**src/rtl/if_neuron_scheduler.sv**
```systemverilog
// Round-robin integrate-and-fire scheduler: one shared update datapath serves N_NEURONS virtual neurons.
// Optional membrane leak before integration is enabled by defining IF_SCHED_LEAK_EN.
module if_neuron_scheduler #(
   parameter int N_NEURONS  = 4,
   parameter int WIDTH      = 8,
   parameter int REFRAC     = 2,
   parameter int LEAK_SHIFT = 3
) (
   input  logic                         clk,
   input  logic                         rst,
   input  logic                         ena,
   input  logic                         in_valid,
   input  logic [$clog2(N_NEURONS)-1:0] in_id,
   input  logic [WIDTH-1:0]             current_in,
   output logic                         in_ready,
   input  logic [WIDTH-1:0]             threshold,
   input  logic [$clog2(N_NEURONS)-1:0] mon_id,
   output logic [WIDTH-1:0]             state_mon,
   output logic                         spike,
   output logic [$clog2(N_NEURONS)-1:0] spike_id
);
   localparam int IDW = $clog2(N_NEURONS);
   localparam int RW  = (REFRAC > 0) ? $clog2(REFRAC + 1) : 1;

   generate
      if (N_NEURONS < 2 || N_NEURONS > 16 || (N_NEURONS & (N_NEURONS - 1)) != 0) begin : g_bad_n
         $error("N_NEURONS must be a power of two in 2..16");
      end
      if (LEAK_SHIFT < 0 || REFRAC < 0) begin : g_bad_cfg
         $error("LEAK_SHIFT and REFRAC must be non-negative");
      end
   endgenerate

   typedef enum logic {FETCH = 1'b0, COMMIT = 1'b1} phase_t;

   phase_t                        phase, phase_nxt;
   logic [IDW-1:0]                slot, slot_nxt;

   logic [N_NEURONS-1:0][WIDTH-1:0] membrane;
   logic [N_NEURONS-1:0][WIDTH-1:0] pending;
   logic [N_NEURONS-1:0]            pend_v;
   logic [N_NEURONS-1:0][RW-1:0]    refrac;

   logic [WIDTH-1:0] f_mem;
   logic [WIDTH-1:0] f_pend;
   logic             f_pv;
   logic [RW-1:0]    f_ref;

   logic             fetch_en, commit_en, accept;
   logic [WIDTH-1:0] base, addend, sum;
   logic [WIDTH:0]   raw;
   logic             in_refrac, fire;

   assign fetch_en  = ena && (phase == FETCH);
   assign commit_en = ena && (phase == COMMIT);
   assign in_ready  = ena & ~pend_v[in_id];
   assign accept    = in_valid & in_ready;
   assign state_mon = membrane[mon_id];

`ifdef IF_SCHED_LEAK_EN
   // shift amount never exceeds the value, so the subtraction cannot go negative
   assign base = f_mem - (f_mem >> LEAK_SHIFT);
`else
   assign base = f_mem;
`endif

   assign addend    = f_pv ? f_pend : '0;
   assign raw       = {1'b0, base} + {1'b0, addend};
   assign sum       = raw[WIDTH] ? {WIDTH{1'b1}} : raw[WIDTH-1:0];
   assign in_refrac = (f_ref != '0);
   assign fire      = !in_refrac && (sum >= threshold);

   always_ff @(posedge clk or posedge rst) begin
      if (rst) begin
         phase <= FETCH;
         slot  <= '0;
      end else begin
         phase <= phase_nxt;
         slot  <= slot_nxt;
      end
   end

   always_comb begin
      phase_nxt = phase;
      slot_nxt  = slot;
      if (ena) begin
         case (phase)
            FETCH:   phase_nxt = COMMIT;
            COMMIT: begin
               phase_nxt = FETCH;
               slot_nxt  = slot + 1'b1;
            end
            default: phase_nxt = FETCH;
         endcase
      end
   end

   always_ff @(posedge clk or posedge rst) begin
      if (rst) begin
         membrane <= '0;
         pending  <= '0;
         pend_v   <= '0;
         refrac   <= '0;
         f_mem    <= '0;
         f_pend   <= '0;
         f_pv     <= 1'b0;
         f_ref    <= '0;
         spike    <= 1'b0;
         spike_id <= '0;
      end else begin
         spike <= 1'b0;
         if (fetch_en) begin
            f_mem  <= membrane[slot];
            f_pend <= pending[slot];
            f_pv   <= pend_v[slot];
            f_ref  <= refrac[slot];
         end
         if (commit_en) begin
            if (in_refrac) begin
               refrac[slot]   <= f_ref - RW'(1);
               membrane[slot] <= '0;
            end else if (fire) begin
               membrane[slot] <= '0;
               refrac[slot]   <= RW'(REFRAC);
               spike          <= 1'b1;
               spike_id       <= slot;
            end else begin
               membrane[slot] <= sum;
            end
            // only the current captured at FETCH is consumed; a later arrival waits a round
            if (f_pv)
               pend_v[slot] <= 1'b0;
         end
         if (accept) begin
            pending[in_id] <= current_in;
            pend_v[in_id]  <= 1'b1;
         end
      end
   end
endmodule

```
**config.mk**
```make
export PLATFORM = ihp-sg13g2
export DESIGN_NAME = if_neuron_scheduler
export DESIGN_NICKNAME = d
export VERILOG_FILES = /design/src/rtl/if_neuron_scheduler.sv
export SDC_FILE = /design/constraint.sdc
export NUM_CORES = 1
export LEC_CHECK = 0
export BUFFER_PORTS_ARGS = -buffer_cell sg13g2_buf_2
export CORE_MARGIN = 24
export CORE_UTILIZATION = 38
export CTS_CLUSTER_SIZE = 8
export DETAILED_ROUTE_END_ITERATION = 8
export SETUP_SLACK_MARGIN = 0.02
export SYNTH_ARGS = -nofsm -noshare
export SYNTH_HDL_FRONTEND = slang
export SYNTH_SLANG_ARGS = --single-unit
export TNS_END_PERCENT = 5
```
**constraint.sdc**
```tcl
create_clock -name clk -period 2.1 [get_ports clk]
set_clock_uncertainty 0.1 [all_clocks]
set_input_delay 0.21 -clock clk [delete_from_list [all_inputs] [get_ports clk]]
set_output_delay 0.21 -clock clk [all_outputs]
set_load 0.05 [all_outputs]
```
==> flow_results.org, run 1 <==
** Status
- Outcome :: complete, but fails checks
- Violated checks :: max-fanout violations, negative setup slack

** Floorplanning
- The floorplan has 43 rows.
- Die Outline Area :: 45800 sq um
- Die Ht :: 214 um
- Starting utilization of the core area :: 38.8%
- Number of top-level pins :: 36
- Width of the die :: 214 um
- Tap insertion was completed with 0 tapcells.
- Area inside the core boundary :: 27000 sq um

** Logic synthesis
- Warnings, synthesis :: 1
- Part of the Yosys area used for sequential elements :: 47.2%
- Synthesized netlist net count :: 557
- Number of instances in the synthesized netlist :: 533
- Top-area cell type share of the netlist area :: 47.2%
- The synthesized netlist contains 38 unique library cells.
- Synth Cell Area :: 10500 sq um
- Synth area leader :: sg13g2_dfrbpq_1
- By area the synthesized netlist is led by sg13g2_dfrbpq_1 47%, sg13g2_mux4_1 10%, sg13g2_mux2_1 8.3%.
- In this run, synthesis produced a sequential element count of 101.
- Average size of a mapped cell :: 19.7 sq um
- Synth Flop Type :: sg13g2_dfrbpq_1

** CTS
- The tree is rooted in a sg13g2_buf_8.
- TritonCTS clock tree :: built
- H-tree levels :: 4
- Clk sink count :: 101
- Clock tree synthesis inserted a total of 17 buffers.
- Number of buffers between clock root and the deepest sink :: 2
- Reg clk slew, reported paths :: 0.03 ns
- Clock latency on the worst-skew pair, taken at its later pin, is 0.30 ns.

** Place
- # placed instances :: 597
- HPWL after DPL :: 14300 um
- Before CTS, the worst setup slack after placement is -0.123 ns.
- # port buffers :: 35
- At the end of routability-driven placement, the weighted congestion stood at 0.487.

** Drt
- Detailed Route WL :: 20000 um
- The detailed router finished its first iteration with 240 violations.
- In this run the remaining antenna-violating nets after routing total 0.
- After detailed routing, the number of vias per cell comes to 6.79.
- Remaining routing DRC violations :: 0
- Routed via count :: 4572
- Dividing the detail-routed wire length by the instance count gives 29.7 um.
- Before antenna repair, the detailed router went through 4 iterations.

** GRT
- The first global-routing pass estimated 31400 um of wire.
- The via count of the first global-routing pass is 4643.
- Across every metal layer, demand over resource in global routing totals 5.92%.
- The initial antenna violation count was 0.
- Entering global routing, the biggest net connects 17 pins.
- GRT Residual Overflow :: 0

** Timing
- The max-fanout violation count came to 1.
- Worst Max-Slew Pin Slew :: 0.439 ns
- Final Max Tran Viols :: 0
- Setup repair after global routing missed its margin :: yes
- Final Critical Period :: 2.21 ns
- Based on the critical path, the design can be clocked at up to 452 MHz.
- Endpoints failing hold :: 0
- Max-slew headroom :: 82.5%
- Final worst path period share :: 105%
- Min setup slack post-route :: -0.112 ns
- Number of setup violations in the final report :: 41

** Power and ir drop
- Total power for the finished layout comes to 8.82 mW.
- Summed over all cells, the static leakage comes to 1020 nW.
- Total power per unit cell area :: 733 nW/um^2
- IR analysis of the VDD net gives a maximum drop of 0.00505 V.

** Final layout
- At the end of the flow, the number of nets in the layout was 688.
- The filler cells instantiated in the layout total 1562.
- Antenna diode count :: 0
- Number of standard cells in the layout, taps in and fillers out :: 673
- Cells fill 44.5% of the core in the end.
- The area growth from synthesis to layout is 14.7%.
- Of the cells placed in the final design, the portion with a size suffix greater than 1 is 17.7%.

** Run
- The tool flagged a number of max-cap violations equal to 0.

** Hold path
- In this run the worst hold path is classified as in -> reg.
- The startpoint identified for the worst hold timing path is current_in[5].

** Worst setup path
- Origin of the critical flop-to-flop path :: f_pv
- STA puts the critical path data required time at 2.18 ns.
- Arrival time of data at the critical path endpoint :: 2.29 ns
- STA classifies the critical path endpoint as a flip-flop.
- The most critical setup path has its startpoint at f_pv.
- The worst setup path is of the reg -> reg kind.
- Startpoint Class :: flip-flop
- Critical path peak fanout :: 7
[layer usage]
layer,share of wire (%),wire length [um],vias to the layer above,global-route usage [%]
Metal5,0,0,-,0
Metal4,4.4,883,0,0.301
Metal3,44,8720,160,9.23
Metal2,52,10400,2133,14.8
Metal1,-,-,2279,-
[cells in the mapped netlist (2+ instances only)]
cell and instances:
sg13g2_a21o_1 8, sg13g2_a21oi_1 14, sg13g2_a221oi_1 11, sg13g2_a22oi_1 7
sg13g2_and2_1 14, sg13g2_and2_2 4, sg13g2_and3_1 4, sg13g2_and4_1 2
sg13g2_buf_1 22, sg13g2_buf_16 2, sg13g2_buf_2 2, sg13g2_buf_4 9
sg13g2_buf_8 15, sg13g2_dfrbpq_1 101, sg13g2_inv_1 17, sg13g2_mux2_1 48
sg13g2_mux4_1 28, sg13g2_nand2_1 61, sg13g2_nand2b_1 11, sg13g2_nand3_1 14
sg13g2_nand3b_1 2, sg13g2_nand4_1 4, sg13g2_nor2_1 23, sg13g2_nor2_2 2
sg13g2_nor2b_1 5, sg13g2_nor3_1 7, sg13g2_nor4_1 5, sg13g2_nor4_2 2
sg13g2_o21ai_1 64, sg13g2_or2_1 6, sg13g2_or2_2 2, sg13g2_or3_1 4
sg13g2_xnor2_1 6, sg13g2_xor2_1 3
[area by class of cell]
type / count / area (sq um) / area share [%]
inverters: 17 / 94.3 / 0.785
clock buffers: 17 / 749 / 6.23
clock inverters: 11 / 59.9 / 0.498
repair buffers: 162 / 1400 / 11.6
flip-flops and latches: 101 / 4970 / 41.3
multi-input cells: 365 / 4750 / 39.5
[registers in the layout, indices dropped and copies added (netlist names)]
name and flops:
base 8, f_pend 8, f_pv 1, f_ref 2, membrane 32, pend_v 4, pending 32, phase 1
refrac 8, slot 2, spike 1, spike_id 2
[final timing paths]
kind / to / slack [ns] / cells after the start
setup / recovery: spike_id[1] / -0.11 / 13
hold / removal: pending[13] / 0.03 / 2
setup reg to reg: spike_id[1] / -0.11 / 13
hold reg to reg: membrane[18] / 0.19 / 2
max in group asynchronous: pending[30] / 1.20 / 5
min in group asynchronous: pending[0] / 0.09 / 2
[where the power goes]
part	total [mW]	internal, mW	switching, mW
logic	2.95	1.55	1.40
registers	4.14	3.73	0.408
clock network	1.73	1.16	0.572
[through the flow]
| step | hold WS (ns) | instance area [sq um] | TNS [ns] |
|---|---|---|---|
| after floorplan | 0.172 | 10500 | -0.0213 |
| after global placement | 0.182 | 10700 | -3.01 |
| after detailed placement | 0.188 | 10700 | -2.98 |
| after CTS | 0.0121 | 11900 | -0.0543 |
| after global routing | 0.00629 | 12000 | -10.03 |
| final | 0.0289 | 12000 | -2.59 |
[cells in the final DEF (no fill, tap or decap), drive strengths merged, types with 8 or more instances in the layout]
master / netlist / layout
a21o: 8 / 8
mux2: 49 / 49
or2: 8 / 8
nor3: 8 / 8
nand2: 62 / 62
o21ai: 64 / 64
nor2: 25 / 25
a21oi: 14 / 14
dfrbpq: 101 / 101
nand3: 14 / 14
a221oi: 11 / 11
nand2b: 11 / 11
buf: 50 / 178
and2: 18 / 18
inv: 17 / 28
mux4: 28 / 28
[repair_timing]
item / CTS / global route
hold buffers: 1 / 0
pin swaps: 27 / 19
hold endpoints to repair: 1 / 0
endpoints found under the setup margin: 42 / 43
setup buffers: 36 / 11
gates resized for setup: 25 / 14
[critical path: stages, from the launching register on]
cell             delay, ns
sg13g2_dfrbpq_2       0.24
sg13g2_o21ai_1        0.09
sg13g2_or2_2          0.17
sg13g2_buf_1          0.08
sg13g2_o21ai_1        0.17
sg13g2_nand2_1        0.15
sg13g2_a22oi_1        0.15
sg13g2_o21ai_1        0.09
sg13g2_buf_2          0.10
sg13g2_nor4_2         0.17
sg13g2_nor4_2         0.08
sg13g2_buf_8          0.09
sg13g2_nor4_2         0.19
sg13g2_mux2_1         0.22
[kinds of logic (layout without fill, tap and decap cells)]
family,count (synthesis),after routing,synth area share (%)
XOR/XNOR,9,9,1.25
AND/OR/NAND/NOR,175,175,14.8
AO/OA/AOI/OAI,104,104,9.97
buffers and inverters,67,207,8.07
flip-flops,101,101,47.2
multiplexers,77,77,18.7
Power figures use the tool's default switching activity.
==> run 2, diff against run 1 <==
--- a/config.mk
+++ b/config.mk
@@ -11,7 +11,7 @@
 export CTS_CLUSTER_SIZE = 8
 export DETAILED_ROUTE_END_ITERATION = 8
 export SETUP_SLACK_MARGIN = 0.02
+export SLEW_MARGIN = 20
 export SYNTH_ARGS = -nofsm -noshare
 export SYNTH_HDL_FRONTEND = slang
 export SYNTH_SLANG_ARGS = --single-unit
-export TNS_END_PERCENT = 5
==> flow_results.org, run 2 (same netlist as run 1, synthesis figures left out) <==
** GRT
- Largest net degree at the start of global routing :: 17 (unchanged)
- The initial antenna violation count was 0 (unchanged).
- The residual overflow from global routing was 0 (unchanged).
- The via count of the first global-routing pass was 4682 (+0.84%).
- Wire length of the first global-routing pass :: 31200 um (-0.39%)
- The all-layer global routing usage is 5.85% (-0.073 points).

** Timing
- The actual slew at the worst max-slew pin came to 0.451 ns (+0.0116 ns).
- TNS Setup :: -5.17 ns (-2.58 ns)
- Final Max Tran Viols :: 0 (unchanged)
- The number of failing hold endpoints at the final stage came to 0 (unchanged).
- The max-fanout violation count was 1 (unchanged).
- Number of setup violations in the final report :: 43 (+4.9%)
- Achievable clock frequency :: 440 MHz (-2.7%)
- The share of the cycle needed by the critical path after routing came to 108% (+2.9 points).
- The worst slew slack as a fraction of its limit was 82.0% (-0.46 points).
- Setup repair after global routing could not meet its margin everywhere.
- The minimum clock period was 2.27 ns (+0.0613 ns).
- The final setup slack of the worst path was -0.173 ns (-0.0613 ns).

** Place
- The placer congestion estimate was 0.488 (+0.23%).
- HPWL after DPL :: 14600 um (+2.3%)
- Post-DP Area :: 10800 sq um (+1.1%)
- The number of buffers inserted by port buffering was 35 (unchanged).

** Floorplanning
- Starting utilization of the core area :: 38.8% (unchanged)
- Width of the die :: 214 um (unchanged)
- The full die area is 45800 sq um (unchanged).
- Area inside the core boundary :: 27000 sq um (unchanged)
- Number of top-level pins :: 36 (unchanged)
- Die Ht :: 214 um (unchanged)
- Num tapcells :: 0 (unchanged)
- Total number of placement rows :: 43 (unchanged)

** Worst setup path
- Cell with the largest stage delay on the worst path :: sg13g2_dfrbpq_2
- Arrival time of data at the critical path endpoint :: 2.34 ns (+0.05 ns)
- The kind of cell with the highest combined delay along the critical path is buffers and inverters.
- The biggest cell delay along the critical path is 0.20 ns (-0.04 ns).
- Walking the worst path, the cells encountered are buf_2 -> nor2_2 -> o21ai_1 -> buf_1 -> a221oi_1 -> or3_1 -> nand3_1 -> buf_1 -> o21ai_1 -> buf_1 -> nor4_2 -> nor4_2 -> buf_8 -> nand3_1 -> buf_8 -> o21ai_1.
- Category of the worst setup path capture point :: flip-flop
- Critical path peak fanout :: 8 (+1)
- The critical path is of the reg -> reg type.
- The critical path required time came to 2.16 ns (-0.02 ns).
- The number of buffers and inverters on the critical path was 6 (+3).
- Startpoint Class :: flip-flop

** Final layout
- Biggest registers after layout :: membrane (32), pending (32)
- Post-layout nets :: 699 (+1.6%)
- The utilization of the core after routing is 44.9% (+0.37 points).
- Highest-count cells in the layout ignoring fill and taps :: 116 x sg13g2_buf_1, 93 x sg13g2_dfrbpq_1, 64 x sg13g2_o21ai_1
- The area growth from synthesis to layout is 15.6%.
- Post-route cell area :: 12100 sq um (+0.83%)
- Ratio of cells with drive above 1 in the final layout :: 15.5% (-2.2 points)
- Antenna diode count :: 0 (unchanged)
- Most common cell after layout, fill and taps aside :: sg13g2_buf_1

** Status
- The run finished, with violations left.
- Violated checks :: max-fanout violations, negative setup slack

** Drt
- Routed Antenna Nets :: 0 (unchanged)
- Sum of Metal3 wire segment lengths after detailed routing :: 8900 um (+2.1%)
- The mean routed wirelength per cell is 29.1 um (-2.3%).
- DRT iter0 DRCs :: 269 (+12%)
- Wl on Metal2 :: 10300 um (-1.2%)
- The wire length on Metal4 is 677 um (-23%).
- Remaining routing DRC violations :: 0 (unchanged)
- The vias after detailed routing was 4589 (+0.37%).
- Uppermost layer routed :: Metal5
- Detailed Route WL :: 19900 um (-0.67%)
- Per-cell via count in the routed design :: 6.71 (-1.2%)
- Count of TritonRoute iterations in the first routing pass :: 5 (+1)

** Power and ir drop
- Leakage power summed over all cells :: 1020 nW (about the same)
- The post-route total power is 8.86 mW (+0.47%).
- Peak ir drop on the vdd network :: 0.00628 V (+24%)
- The power per cell area was 731 nW/um^2 (-0.36%).

** CTS
- The clock insertion delay at the later pin of the skew report was 0.30 ns (about the same).
- The sink count of the clock tree was 101 (unchanged).
- Clock tree root driver cell :: sg13g2_buf_8
- Number of buffers between clock root and the deepest sink :: 2 (unchanged)
- TritonCTS clock tree :: built
- H-tree levels :: 4 (unchanged)
- Total CTS buffers :: 17 (unchanged)
- The clock transition at the registers of the reported paths came to 0.03 ns (about the same).

** Run
- Number of max-capacitance violations reported :: 0 (unchanged)

** Hold path
- Worst min path class :: in -> reg
-- run 2: final timing paths --
check | start | endpoint | slack, ns | cells past startpoint
setup / recovery | base[1] | membrane[8] | -0.17 | 16
setup reg to reg | base[1] | membrane[8] | -0.17 | 16
hold reg to reg | membrane[30] | membrane[30] | 0.20 | 2
min in group asynchronous | rst | pending[25] | 0.23 | 3
max in group asynchronous | rst | pending[29] | 1.20 | 5
hold / removal | current_in[3] | pending[27] | 0.03 | 2
-- run 2: final cells by class --
class / instances / area (sq um)
clock buffers: 17 / 749
clock inverters: 11 / 59.9
fillers: 1543 / 14900
inverters: 17 / 96.2
multi-input cells: 365 / 4740
flip-flops and latches: 101 / 4960
repair buffers: 173 / 1510
-- run 2: power by group --
part	total (mW)	internal, mW	switching, mW
combinational	3.00	1.59	1.42
sequential	4.12	3.72	0.396
clock	1.74	1.16	0.580
-- run 2: metal layers --
| layer | up-vias | global-route usage (%) |
|---|---|---|
| Metal3 | 141 | 9.36 |
| Metal2 | 2141 | 14.6 |
| Metal4 | 4 | 0.0583 |
| Metal5 | - | 0 |
| Metal1 | 2303 | - |
-- run 2: what timing repair did --
item                       CTS  global route
hold endpoints to repair     1             1
setup endpoints to repair   39            43
setup buffers               40            12
resized for setup           24             4
pin swaps                   27            15
hold buffers                 1             1
-- run 2: worst reg2reg max path, stage by stage (launching register included) --
cell	delay [ns]
sg13g2_dfrbpq_2	0.20
sg13g2_buf_2	0.08
sg13g2_nor2_2	0.08
sg13g2_o21ai_1	0.16
sg13g2_buf_1	0.11
sg13g2_a221oi_1	0.18
sg13g2_or3_1	0.15
sg13g2_nand3_1	0.09
sg13g2_buf_1	0.09
sg13g2_o21ai_1	0.15
sg13g2_buf_1	0.12
sg13g2_nor4_2	0.04
sg13g2_nor4_2	0.12
sg13g2_buf_8	0.12
sg13g2_nand3_1	0.12
sg13g2_buf_8	0.13
sg13g2_o21ai_1	0.09
-- run 2: through the flow --
| stage | std cells | setup slack [ns] | hold WS [ns] |
|---|---|---|---|
| 2_1_floorplan | 533 | 0.0309 | 0.172 |
| 3_3_place_gp | 607 | -0.0275 | 0.183 |
| 3_5_place_dp | 607 | -0.141 | 0.189 |
| 4_1_cts | 674 | -0.0971 | 0.00785 |
| 5_1_grt | 684 | -0.306 | 0.000108 |
| 6_report | 684 | -0.173 | 0.0257 |
==> run 3, diff against run 2 <==
--- a/config.mk
+++ b/config.mk
@@ -6,10 +6,12 @@
 export NUM_CORES = 1
 export LEC_CHECK = 0
 export BUFFER_PORTS_ARGS = -buffer_cell sg13g2_buf_2
+export CAP_MARGIN = 0
 export CORE_MARGIN = 24
 export CORE_UTILIZATION = 38
 export CTS_CLUSTER_SIZE = 8
 export DETAILED_ROUTE_END_ITERATION = 8
+export GPL_ROUTABILITY_DRIVEN = 0
 export SETUP_SLACK_MARGIN = 0.02
 export SLEW_MARGIN = 20
 export SYNTH_ARGS = -nofsm -noshare
==> constraint.sdc (replaced) <==
create_clock -name clk -period 2.5 [get_ports clk]
set_clock_uncertainty 0.1 [all_clocks]
set_input_delay 0.25 -clock clk [delete_from_list [all_inputs] [get_ports clk]]
set_output_delay 0.25 -clock clk [all_outputs]
set_load 0.05 [all_outputs]
==> flow_results.org, run 3 (same netlist as run 1, synthesis figures left out) <==
** Worst setup path
- Critical path type :: reg -> reg
- STA classifies the critical path startpoint as a flip-flop.
- CP required :: 2.56 ns (+0.40 ns)
- The critical path goes through a22oi_1 -> buf_1 -> o21ai_1 -> and4_1 -> or3_1 -> nand3_1 -> a221oi_1 -> nor4_2 -> nor4_2 -> buf_8 -> nand3_1 -> buf_4 -> o21ai_1.
- Origin of the critical flop-to-flop path :: base[1]
- The flop-to-flop setup slack came to 0.16 ns (+0.33 ns).
- Category of the worst setup path capture point :: flip-flop
- Cell with the largest stage delay on the worst path :: sg13g2_a221oi_1
- The biggest cell delay along the critical path is 0.26 ns (+0.06 ns).
- Arrival time of data at the critical path endpoint :: 2.40 ns (+0.06 ns)
- Reg2Reg Capture Point :: membrane[16]
- Critical path peak fanout :: 8 (unchanged)
- Worst reg-to-reg path cell count :: 13 (-3)

** Final layout
- Highest-count cells in the layout ignoring fill and taps :: 98 x sg13g2_dfrbpq_1, 64 x sg13g2_o21ai_1, 61 x sg13g2_nand2_1
- Core utilization of the finished layout :: 42.2% (-2.7 points)
- The net total in the final layout is 625 (-11%).
- Post-route cell area :: 11400 sq um (-6.1%)
- The number of inserted filler cells in the final layout came to 1595 (+3.4%).
- Ratio of cells with drive above 1 in the final layout :: 13.3% (-2.2 points)
- Leaving out fill and tap cells, the most frequent cell in the layout is sg13g2_dfrbpq_1.
- The area growth from synthesis to layout is 8.62%.
- The number of diodes is 0 (unchanged).
- Total area of sequential cells :: 4950 sq um (-0.18%)
- Biggest registers after layout :: membrane (32), pending (32)
- The multi-input logic area came to 4710 sq um (-0.65%).

** Timing
- The final total negative setup slack was 0 ns (+5.17 ns).
- The share of the cycle needed by the critical path after routing came to 93.7% (-15 points).
- The max-fanout violation count is 1 (unchanged).
- Min setup slack post-route :: 0.159 ns (+0.332 ns)
- Achievable clock frequency :: 427 MHz (-2.9%)
- Setup repair after global routing left no endpoint under its margin.
- Max-slew headroom :: 83.4% (+1.4 points)
- The final setup violation count is 0 (-100%).
- The number of failing hold endpoints at the final stage came to 0 (unchanged).
- Worst Max-Slew Pin Slew :: 0.416 ns (-0.0355 ns)
- Final Max Tran Viols :: 0 (unchanged)
- The minimum clock period came to 2.34 ns (+0.0684 ns).

** Drt
- Remaining routing DRC violations :: 0 (unchanged)
- Count of TritonRoute iterations in the first routing pass :: 4 (-1)
- The number of routed nets with antenna violations came to 0 (unchanged).
- Routed via count :: 4276 (-6.8%)
- Metal4 Routed Length :: 451 um (-33%)
- The amount of wire on Metal3 after detailed routing was 8460 um (-4.9%).
- The routed wire length was 18800 um (-5.3%).
- The Metal2 layer wirelength in the final routing is 9870 um (-4.1%).
- Average wire per standard cell :: 30.9 um (+6.2%)
- DRT iter0 DRCs :: 203 (-25%)
- The per-cell via count in the routed design was 7.01 (+4.5%).

** GRT
- The via count of the first global-routing pass is 4318 (-7.8%).
- The initial antenna violation count was 0 (unchanged).
- Largest net degree at the start of global routing :: 17 (unchanged)
- The wire length of the first global-routing pass came to 29300 um (-6.3%).
- The all-layer global routing usage is 5.60% (-0.25 points).
- The residual overflow from global routing came to 0 (unchanged).

** CTS
- The number of H-tree branching levels came to 4 (unchanged).
- Total CTS buffers :: 17 (unchanged)
- The clock insertion delay at the later pin of the skew report came to 0.30 ns (about the same).
- Hold Buf Count CTS :: 0 (-1)
- The sink count of the clock tree was 101 (unchanged).
- Number of buffers between clock root and the deepest sink :: 2 (unchanged)
- TritonCTS built the clock tree.
- The cell sitting at the root of the clock tree is a sg13g2_buf_8.
- The clock transition at the registers of the reported paths is 0.03 ns (about the same).

** Place
- The worst slack after detailed placement came to 0.116 ns (+0.258 ns).
- The cell area reported after detailed placement was 10500 sq um (-3.0%).
- # port buffers :: 35 (unchanged)
- HPWL after DPL :: 14200 um (-3.2%)

** Status
- The final reports fail on max-fanout violations.
- The flow ran to the end, but the final reports show violations.

** Floorplanning
- Die Outline Area :: 45800 sq um (unchanged)
- The cell row count was 43 (unchanged).
- The number of top-level pins came to 36 (unchanged).
- Starting utilization of the core area :: 38.8% (unchanged)
- Area inside the core boundary :: 27000 sq um (unchanged)
- The die boundary height came to 214 um (unchanged).
- Num tapcells :: 0 (unchanged)
- Width of the die :: 214 um (unchanged)

** Hold path
- Hold path startpoint :: ena
- The hold path depth came to 2 (unchanged).
- In this run the worst hold path is classified as in -> reg.
- For hold timing, the worst endpoint is phase.

** Run
- The max-capacitance violation count was 0 (unchanged).

** Power and ir drop
- The power per cell area is 625 nW/um^2 (-14%).
- Final total power :: 7.12 mW (-20%)
- The static leakage came to 1050 nW (+3.0%).
- Peak ir drop on the vdd network :: 0.00523 V (-17%)
run 3: cell count changes in the layout (fill, tap and decap cells not counted), sizes merged:
cell,before,now
dlygate4sd3,2,0
buf,188,116
run 3: what timing repair did:
action	CTS	global route
setup buffers	0	6
gates resized for setup	0	11
hold endpoints to repair	0	0
setup endpoints to repair	0	39
run 3: stage by stage:
| stage | cells | hold slack [ns] |
|---|---|---|
| floorplan | 533 | 0.172 |
| global placement | 576 | 0.182 |
| detailed placement | 576 | 0.189 |
| CTS | 604 | 0.0157 |
| global route | 610 | 0.0276 |
| finish | 610 | 0.0263 |
run 3: layout make-up:
cell class              count  area share [%]
clock buffers              17            6.58
clock inverters            11           0.526
inverters                  17           0.813
multi-input cells         365            41.4
flip-flops and latches    101            43.5
repair buffers             99            7.20
run 3: critical path, delay by kind of cell, from the launching register on:
kind / cells / cell delay [ns]
buf+inv: 3 / 0.39
compound gates: 4 / 0.65
simple gates: 6 / 0.80
flops: 1 / 0.24
run 3: power by group:
part           total [mW]  switching (mW)  internal [mW]
registers            3.48           0.355           3.12
clock network        1.46           0.490          0.971
logic                2.18            1.08           1.10
total                7.12            1.92           5.20
run 3: worst max-delay path by stage:
stage	start	slack, ns	cells past startpoint	end
2_1_floorplan	rst	0.20	1	base[0]
3_3_place_gp	f_pend[1]	0.21	11	membrane[0]
3_5_place_dp	f_pend[1]	0.12	11	membrane[0]
4_1_cts	f_pend[2]	0.08	12	membrane[16]
5_1_grt	f_pend[2]	0.01	16	spike_id[1]
6_report	base[1]	0.16	13	membrane[16]
run 3: metal layers:
metal | track usage [%] | vias to the layer above | part of all wire, %
Metal2 | 13.9 | 2026 | 52
Metal5 | 0 | - | 0.20
Metal1 | - | 2152 | -
Metal3 | 8.99 | 95 | 45
Metal4 | 0.0388 | 3 | 2.4
